===== config.mk =====
export PLATFORM = ihp-sg13g2
export DESIGN_NAME = lsm_continuation_eval
export DESIGN_NICKNAME = d
export VERILOG_FILES = /design/src/rtl/lsm_pkg.sv /design/src/rtl/lsm_continuation_eval_poly_eval.sv /design/src/rtl/lsm_continuation_eval.sv
export SDC_FILE = /design/constraint.sdc
export NUM_CORES = 2
export LEC_CHECK = 0
export ABC_AREA = 1
export BUFFER_PORTS_ARGS = -buffer_cell sg13g2_buf_2
export CAP_MARGIN = 20
export CORE_ASPECT_RATIO = 0.8
export CORE_MARGIN = 22
export CORE_UTILIZATION = 42
export CTS_CLUSTER_DIAMETER = 150
export DETAILED_ROUTE_END_ITERATION = 7
export PLACE_DENSITY = 0.55
export SLEW_MARGIN = 5
export SYNTH_ARGS = -nofsm -noshare
export SYNTH_HDL_FRONTEND = slang
export SYNTH_SLANG_ARGS = --single-unit

===== constraint.sdc =====
create_clock -name clk -period 5.4 [get_ports clk]
set_input_delay 1.62 -clock clk [delete_from_list [all_inputs] [get_ports clk]]
set_output_delay 1.62 -clock clk [all_outputs]
set_load 0.01 [all_outputs]

===== src/rtl/lsm_pkg.sv =====
// Shared widths, fixed-point formats and saturation helper for the LSM
// continuation-value evaluator.
package lsm_pkg;

  localparam int XW        = 12;
  localparam int CW        = 16;
  localparam int X_FRAC    = 4;
  localparam int C_FRAC    = 8;
  localparam int ACC_W     = 42;

  // Every polynomial term is aligned to this fraction before summing.
  localparam int Q_FRAC    = C_FRAC + 2 * X_FRAC;
  localparam int OUT_SHIFT = Q_FRAC - X_FRAC;

  localparam int XSQ_W     = 2 * XW;
  localparam int B1X_W     = CW + XW + 1;
  localparam int B2X_W     = CW + XSQ_W + 1;

  typedef logic [XW-1:0]           q84_t;
  typedef logic signed [CW-1:0]    q88_t;
  typedef logic signed [ACC_W-1:0] acc_t;

  // Floor to Q8.4 and clamp into the unsigned 12-bit range.
  function automatic q84_t sat_q84(input acc_t acc);
    acc_t q;
    q = acc >>> OUT_SHIFT;
    if (acc[ACC_W-1])
      return '0;
    else if (q > acc_t'(2**XW - 1))
      return '1;
    else
      return q[XW-1:0];
  endfunction

endpackage


===== src/rtl/lsm_continuation_eval_poly_eval.sv =====
// Three-stage pipelined evaluation of b0 + b1*x + b2*x^2 with exact
// arithmetic and Q8.4 saturation; pure valid-in/valid-out datapath.
module poly_eval
  import lsm_pkg::*;
(
  input  logic          clk,
  input  logic          rst_n,
  input  logic          in_valid,
  input  logic [CW-1:0] b0,
  input  logic [CW-1:0] b1,
  input  logic [CW-1:0] b2,
  input  logic [XW-1:0] x,
  output logic          out_valid,
  output logic [XW-1:0] cont_sat
);

  logic                    v1, v2, v3;
  logic [XSQ_W-1:0]        xsq1;
  logic signed [B1X_W-1:0] b1x1;
  acc_t                    t2, p2;
  q84_t                    cont3;

  always_ff @(posedge clk or negedge rst_n) begin
    if (!rst_n) begin
      v1   <= 1'b0;
      xsq1 <= '0;
      b1x1 <= '0;
    end else begin
      v1   <= in_valid;
      xsq1 <= XSQ_W'(x) * XSQ_W'(x);
      b1x1 <= B1X_W'($signed(b1)) * B1X_W'($signed({1'b0, x}));
    end
  end

  // b1*x and b0 are shifted up to the Q.16 grid shared with b2*x^2.
  always_ff @(posedge clk or negedge rst_n) begin
    if (!rst_n) begin
      v2 <= 1'b0;
      t2 <= '0;
      p2 <= '0;
    end else begin
      v2 <= v1;
      t2 <= ACC_W'(B2X_W'($signed(b2)) * B2X_W'($signed({1'b0, xsq1})));
      p2 <= (ACC_W'(b1x1) <<< X_FRAC) + (ACC_W'($signed(b0)) <<< (2 * X_FRAC));
    end
  end

  always_ff @(posedge clk or negedge rst_n) begin
    if (!rst_n) begin
      v3    <= 1'b0;
      cont3 <= '0;
    end else begin
      v3    <= v2;
      cont3 <= sat_q84(t2 + p2);
    end
  end

  assign out_valid = v3;
  assign cont_sat  = cont3;

endmodule


===== src/rtl/lsm_continuation_eval.sv =====
// Per-path exercise decision for one exercise date: batch FSM, coefficient
// registers and delay lines around poly_eval. Optional macro: ITM_FILTER_EN.
//
// state   | meaning
// IDLE    | waiting for coef_valid to latch b0/b1/b2
// EVAL    | accepting N samples (in_ready=1)
// DRAIN   | flushing the pipeline; leaves after done
module lsm_continuation_eval
  import lsm_pkg::*;
#(
  parameter int N = 256
) (
  input  logic          clk,
  input  logic          rst_n,
  input  logic          coef_valid,
  input  logic [CW-1:0] b0,
  input  logic [CW-1:0] b1,
  input  logic [CW-1:0] b2,
  input  logic          in_valid,
  output logic          in_ready,
  input  logic [XW-1:0] xi,
  input  logic [XW-1:0] ex,
  input  logic [XW-1:0] yi,
  output logic          out_valid,
  output logic          exercise,
  output logic [XW-1:0] cashflow,
  output logic          done
);

  localparam int CNT_W = (N > 1) ? $clog2(N) : 1;

  localparam logic [1:0] S_IDLE  = 2'd0;
  localparam logic [1:0] S_EVAL  = 2'd1;
  localparam logic [1:0] S_DRAIN = 2'd2;

  logic [1:0]       state;
  logic [CNT_W-1:0] count;
  q88_t             b0_q, b1_q, b2_q;
  logic             accept, last_accept;

  logic             cont_valid;
  q84_t             cont_sat;
  q84_t             ex_d [3];
  q84_t             yi_d [3];
  logic [2:0]       last_d;
  logic             exercise_nxt;

  assign in_ready    = (state == S_EVAL);
  assign accept      = in_valid && in_ready;
  assign last_accept = accept && (count == CNT_W'(N - 1));

  always_ff @(posedge clk or negedge rst_n) begin
    if (!rst_n) begin
      state <= S_IDLE;
      count <= '0;
      b0_q  <= '0;
      b1_q  <= '0;
      b2_q  <= '0;
    end else begin
      case (state)
        S_IDLE: begin
          if (coef_valid) begin
            b0_q  <= b0;
            b1_q  <= b1;
            b2_q  <= b2;
            count <= '0;
            state <= S_EVAL;
          end
        end
        S_EVAL: begin
          if (last_accept) begin
            count <= '0;
            state <= S_DRAIN;
          end else if (accept) begin
            count <= count + 1'b1;
          end
        end
        // Stay here through the done cycle so a coincident coef_valid is dropped.
        S_DRAIN: begin
          if (done) state <= S_IDLE;
        end
        default: state <= S_IDLE;
      endcase
    end
  end

  poly_eval u_poly_eval (
    .clk       (clk),
    .rst_n     (rst_n),
    .in_valid  (accept),
    .b0        (b0_q),
    .b1        (b1_q),
    .b2        (b2_q),
    .x         (xi),
    .out_valid (cont_valid),
    .cont_sat  (cont_sat)
  );

  always_ff @(posedge clk or negedge rst_n) begin
    if (!rst_n) begin
      for (int i = 0; i < 3; i++) begin
        ex_d[i] <= '0;
        yi_d[i] <= '0;
      end
      last_d <= '0;
    end else begin
      ex_d[0] <= ex;
      yi_d[0] <= yi;
      for (int i = 1; i < 3; i++) begin
        ex_d[i] <= ex_d[i-1];
        yi_d[i] <= yi_d[i-1];
      end
      last_d <= {last_d[1:0], last_accept};
    end
  end

  always_comb begin
    exercise_nxt = (ex_d[2] > cont_sat);
`ifdef ITM_FILTER_EN
    if (ex_d[2] == '0) exercise_nxt = 1'b0;
`else
`endif
  end

  always_ff @(posedge clk or negedge rst_n) begin
    if (!rst_n) begin
      out_valid <= 1'b0;
      exercise  <= 1'b0;
      cashflow  <= '0;
      done      <= 1'b0;
    end else begin
      out_valid <= cont_valid;
      exercise  <= cont_valid && exercise_nxt;
      cashflow  <= cont_valid ? (exercise_nxt ? ex_d[2] : yi_d[2]) : '0;
      done      <= cont_valid && last_d[2];
    end
  end

endmodule


After elaboration in Yosys (flattened, before gate mapping)
Cells that the tools add are included.

cells by class
  add/subtract/negate cells = 3
  multipliers = 3
  eq/ne operators = 7
  mux-type cells = 12
  order comparisons = 2
  reduce and logical (&&, ||, !) cells = 9

operators with widths
  operator              count
  $mux 12               4
  $add 42x42->42        1
  $mul 16x25->41        1
  $add 33x24->34        1
  $gt 30x13->1 const B  1
  $mul 16x13->29        1
  $mul 12x12->24        1
  $mux 8                3
  $pmux 8 s2            1
  $gt 12x12->1          1
  $add 8x1->8 const B   1
  $eq 8x8->1 const B    1
  $mux 2                3
  $pmux 2 s3            1
  $reduce_and 3->1      2
  $logic_and 1x1->1     4
  $ne 2x2->1 const B    2
  $ne 3x1->1 const B    1
  $eq 2x1->1 const B    1
  $eq 2x2->1 const B    1
  $logic_not 2->1       1
  $ne 2x1->1 const B    1
  $reduce_and 2->1      1
  $reduce_bool 2->1     1

word-level totals
  bits in registers = 300
  word-level logic and storage cells = 60

Logic depth before layout (Yosys ltp)
  depth after elaboration = 5
  mapped depth = 49
  mapped depth without buffers = 47

Hierarchy
From an unflattened synthesis, not the netlist that was laid out.

second synthesis, totals
  cell total of the unflattened synthesis = 5,439
  area total of the unflattened synthesis = 64,366.1 um^2

modules (own cells, without submodules)
  module                 instances  area each (um^2)  cells each  seq. area each (um^2)
  poly_eval              1          54,689.9          5,061       6,515.5
  lsm_continuation_eval  1          9,676.2           378         7,250.3

Worst setup path before layout
No wires, ideal clock.

  kind = input port to flip-flop
  start = in xi[3]
  end = reg u_poly_eval.b1x1[26]
  data required time = 5.276 ns
  data arrival time = 4.366 ns
  slack = 0.910 ns
  stages = 38
  path buffers = 2
  cells stage by stage = buf_8 > nand2_1 > xnor2_1 > xnor2_1 > xor2_1 > nand2_1 > and2_1 > or2_1 > buf_1 > nand2_1 > xor2_1 > xnor2_1 > xor2_1 > nor2_1 > nor2_1 > o21ai_1 > nand2_1 > nand2_1 > (+2 left out) > nand2_2 > nand2_1 > nand3_1 > nand2_2 > nand3_1 > nand2_1 > nand2_1 > nand2_1 > nand2b_1 > nand2_2 > nand4_1 > nand2_1 > nand3b_1 > nand2_2 > nand2b_1 > nand2_1 > nand2_1 > xnor2_1

on the way
  longest elaborated chain between the ends = 1

RTL lines
  item                  line                                   source
  start, declared       lsm_continuation_eval.sv:21            input logic [XW-1:0] xi,
  $mul 16x13->29        lsm_continuation_eval_poly_eval.sv:31  b1x1 <= B1X_W'($signed(b1)) * B1X_W'($signed({1'b0, x}));
  end signal, assigned  lsm_continuation_eval_poly_eval.sv:31
  end, declared         lsm_continuation_eval_poly_eval.sv:19  logic signed [B1X_W-1:0] b1x1;

Every way passes these cells.
A chain may end at the register's enable or synchronous reset.

Worst setup path in the final report
  start = in xi[1]
  end = reg u_poly_eval.xsq1[22]

on the way
  longest elaborated chain between the ends = 1

RTL lines
  item                  line                                   source
  $mul 12x12->24        lsm_continuation_eval_poly_eval.sv:30  xsq1 <= XSQ_W'(x) * XSQ_W'(x);
  end signal, assigned  lsm_continuation_eval_poly_eval.sv:30
  end, declared         lsm_continuation_eval_poly_eval.sv:18  logic [XSQ_W-1:0] xsq1;

Every way passes these cells.

==> impl_metrics.json <==
{
  "n_fill_cell": 9823,
  "synth_xor_area_frac": 0.266,
  "pwr_density_cell_nw_per_um2": 167,
  "period_minus_slack_ns": 4.84,
  "die_area_um2": 191000,
  "clock-sinks": 281,
  "drv_slew": 0,
  "instances_no_fill": 5647,
  "grtUsageTotal": 0.0834,
  "fmaxAchievable_ghz": 0.206,
  "cp-startpoint": "xi[1]",
  "post-place-ws_ns": 0.306,
  "hold_buffers": 0,
  "grt_antenna_before_repair": 0,
  "r2r_end": "u_poly_eval.t2[37]",
  "fin_nets": 5727,
  "ant_nets": 0,
  "clkSlewWorstSetupHoldPaths_ns": 0.02,
  "netlist_area_um2": 65000,
  "synth_flop_cell": "dfrbpq_1",
  "worstPathRequired_ns": 5.54,
  "clock_latency_ns": 0.30,
  "status": "finished clean",
  "die_w_um": 484,
  "cp-end-kind": "flip-flop",
  "die_h_um": 396,
  "io_pins": 104,
  "place_area_um2": 64400,
  "p_leak_nw": 5630,
  "crit_path_start_kind": "primary input",
  "grt_pass1_wl_um": 196000,
  "wl_metal2_um": 59500,
  "hold_path_class": "flip-flop to flip-flop",
  "fin_ws_ns": 0.557,
  "cp_max_fo": 8,
  "rows": 92,
  "drt_iter0_markers": 1128,
  "area_growth_pct": 2.59,
  "synthesis.instances": 5477,
  "maxCapViolCount": 0,
  "vias": 31600,
  "final-hold-violation-count": 0,
  "wirelength_um": 124000,
  "synth_seq_cells": 281,
  "synth_simple_gate_area_frac": 0.300,
  "synth.distinct_cells": 39,
  "synth_comb_area_leader": "simple AND/OR/NAND/NOR gates",
  "cts.repair.resized": 0,
  "syn_avg_cell_area_um2": 11.9,
  "slew_headroom": 0.834,
  "htree_levels": 3,
  "drc": 0,
  "gp_congestion": 0.477,
  "drt-wirelength-per-cell_um": 21.9,
  "clk_path_buf_depth": 3,
  "grt_pass1_vias": 32400,
  "taps": 0,
  "io_buffers": 103,
  "core_um2": 153000,
  "final.setup.tns_ns": 0,
  "drive_gt1_frac": 0.0613,
  "cts_tree": "built",
  "timing.rr.start": "u_poly_eval.xsq1[3]",
  "synthMuxAreaShare": 0.0112,
  "finish.instance_area_um2": 66700,
  "rsz0062_at_grt": "no",
  "synth_compound_area_frac": 0.111,
  "top_layer_used": "Metal5",
  "holdWs_ns": 0.176,
  "routed-wl-metal3_um": 62600,
  "arrival_ns": 4.98,
  "critical_path.endpoint": "u_poly_eval.xsq1[22]",
  "root_buffer": "buf_16",
  "drt-pass1-iter-count": 5,
  "worst_slew_pin_slew_ns": 0.416,
  "start_util": 0.425,
  "ir_drop_mv": 14.4,
  "synth_warnings": 1,
  "routed-wl-metal4_um": 1590,
  "skew_ns": 0.0265,
  "final_common_cell": "nand2_1",
  "final_cell_mix": "nand2_1, xnor2_1, xor2_1",
  "numCtsBuffers": 45,
  "dp.cells": 5592,
  "syn_nets": 5565,
  "dpl.hpwl_um": 106000,
  "viasPerCell": 5.59,
  "setup_viol": 0,
  "crit_type": "primary input to flip-flop",
  "grt_overflow": 0,
  "synth-seq-area-share": 0.212,
  "ff2ff_path_depth": 43,
  "period_share": 0.897,
  "drv_fanout": 0,
  "cts_setup_buffers": 0,
  "rrSetupSlack_ns": 1.21,
  "grt_max_degree": 9
}
-- synthesized netlist by cell type, types with 2 or more instances --
cell type	n	share of area
mux2_1	40	0.011
a21oi_1	367	0.051
nand2b_1	157	0.022
a22oi_1	46	0.0077
nand4_1	7	0.0012
nand2b_2	5	0.0011
buf_8	55	0.020
a21oi_2	5	0.0011
and3_1	5	0.00098
o21ai_1	202	0.028
nor2_2	16	0.0027
inv_1	570	0.048
nor2b_2	11	0.0021
a21o_2	2	0.00045
and2_2	2	0.00034
or2_1	28	0.0039
nor2_1	480	0.054
nand2_1	1100	0.12
nor4_1	3	0.00050
xnor2_1	612	0.14
buf_1	79	0.0088
nand3_1	140	0.020
inv_2	16	0.0018
buf_4	40	0.0089
nand3b_1	8	0.0016
dfrbpq_1	281	0.21
nor3_1	47	0.0066
xor2_1	581	0.13
nor2b_1	159	0.022
buf_2	35	0.0049
and2_1	129	0.018
a21o_1	110	0.021
a221oi_1	5	0.0011
nand2_2	120	0.020
buf_16	10	0.0070
-- logic make-up (layout without fill, tap and decap cells) --
logic type      count (synthesis)  after routing
compound gates                737            737
xor+xnor                     1193           1193
buf+inv                       807            975
flops                         281            281
mux                            40             40
other cells                     0              2
simple gates                 2419           2419
-- report_power, final --
group	switching (mW)	internal (mW)	total [mW]
Sequential	0.192	3.32	3.52
Combinational	3.20	2.41	5.61
Clock	0.654	1.33	1.99
-- flip-flops by register name, indices dropped and copies added, names as in the netlist, 2 cells and up --
| signal | flops |
|---|---|
| b0_q | 16 |
| b1_q | 16 |
| b2_q | 16 |
| cashflow | 12 |
| count | 8 |
| ex_d | 36 |
| last_d | 3 |
| state | 2 |
| u_poly_eval.b1x1 | 28 |
| u_poly_eval.cont_sat | 12 |
| u_poly_eval.p2 | 30 |
| u_poly_eval.t2 | 37 |
| u_poly_eval.xsq1 | 23 |
| yi_d | 36 |
-- per-layer routing --
layer   vias to the layer above  GRT usage
Metal5                        -          0
Metal1                    17400          -
Metal3                      296      0.157
Metal4                        2          0
Metal2                    13800      0.178
-- how the worst min path moves through the flow --
stage                     startpoint       end  slack (ns)  cells past startpoint
after floorplan             ex_d[12]   ex_d[0]        0.18                      0
after global placement      ex_d[14]   ex_d[2]        0.18                      0
after detailed placement    ex_d[27]  ex_d[15]        0.18                      0
after CTS                   ex_d[29]  ex_d[17]        0.17                      0
after global routing        ex_d[29]  ex_d[17]        0.17                      0
final                       ex_d[29]  ex_d[17]        0.18                      0
-- critical path, cell delays in order --
cell	delay (ns)
buf_2	0.10
buf_2	0.13
buf_1	0.15
nand2_1	0.12
o21ai_1	0.08
o21ai_1	0.09
xnor2_1	0.20
xor2_1	0.19
xnor2_1	0.14
xor2_1	0.17
xor2_1	0.16
xor2_1	0.16
xnor2_1	0.13
xor2_1	0.16
a21oi_1	0.13
xnor2_1	0.15
or2_1	0.12
o21ai_1	0.15
nand4_1	0.17
nand2b_1	0.10
a21o_2	0.13
nand2_1	0.05
nand3_1	0.07
nand3_1	0.11
o21ai_1	0.08
xor2_1	0.12
-- layout make-up --
cell class | instances | area, µm² | share of cell area
multi-input cells | 4389 | 44800 | 0.671
flip-flops and latches | 281 | 13800 | 0.206
inverters | 588 | 3250 | 0.0487
repair buffers | 334 | 2630 | 0.0395
clock buffers | 50 | 2250 | 0.0337
clock inverters | 3 | 18.1 | 0.000272
diodes | 2 | 10.9 | 0.000163
-- stage by stage --
stage                     utilization  power (mW)
after global placement          0.421        9.13
final                           0.436        11.1
after detailed placement        0.421        9.14
after CTS                       0.436        11.2
after floorplan                     -        8.21
after global routing            0.436        12.0
Power figures use the tool's default switching activity.
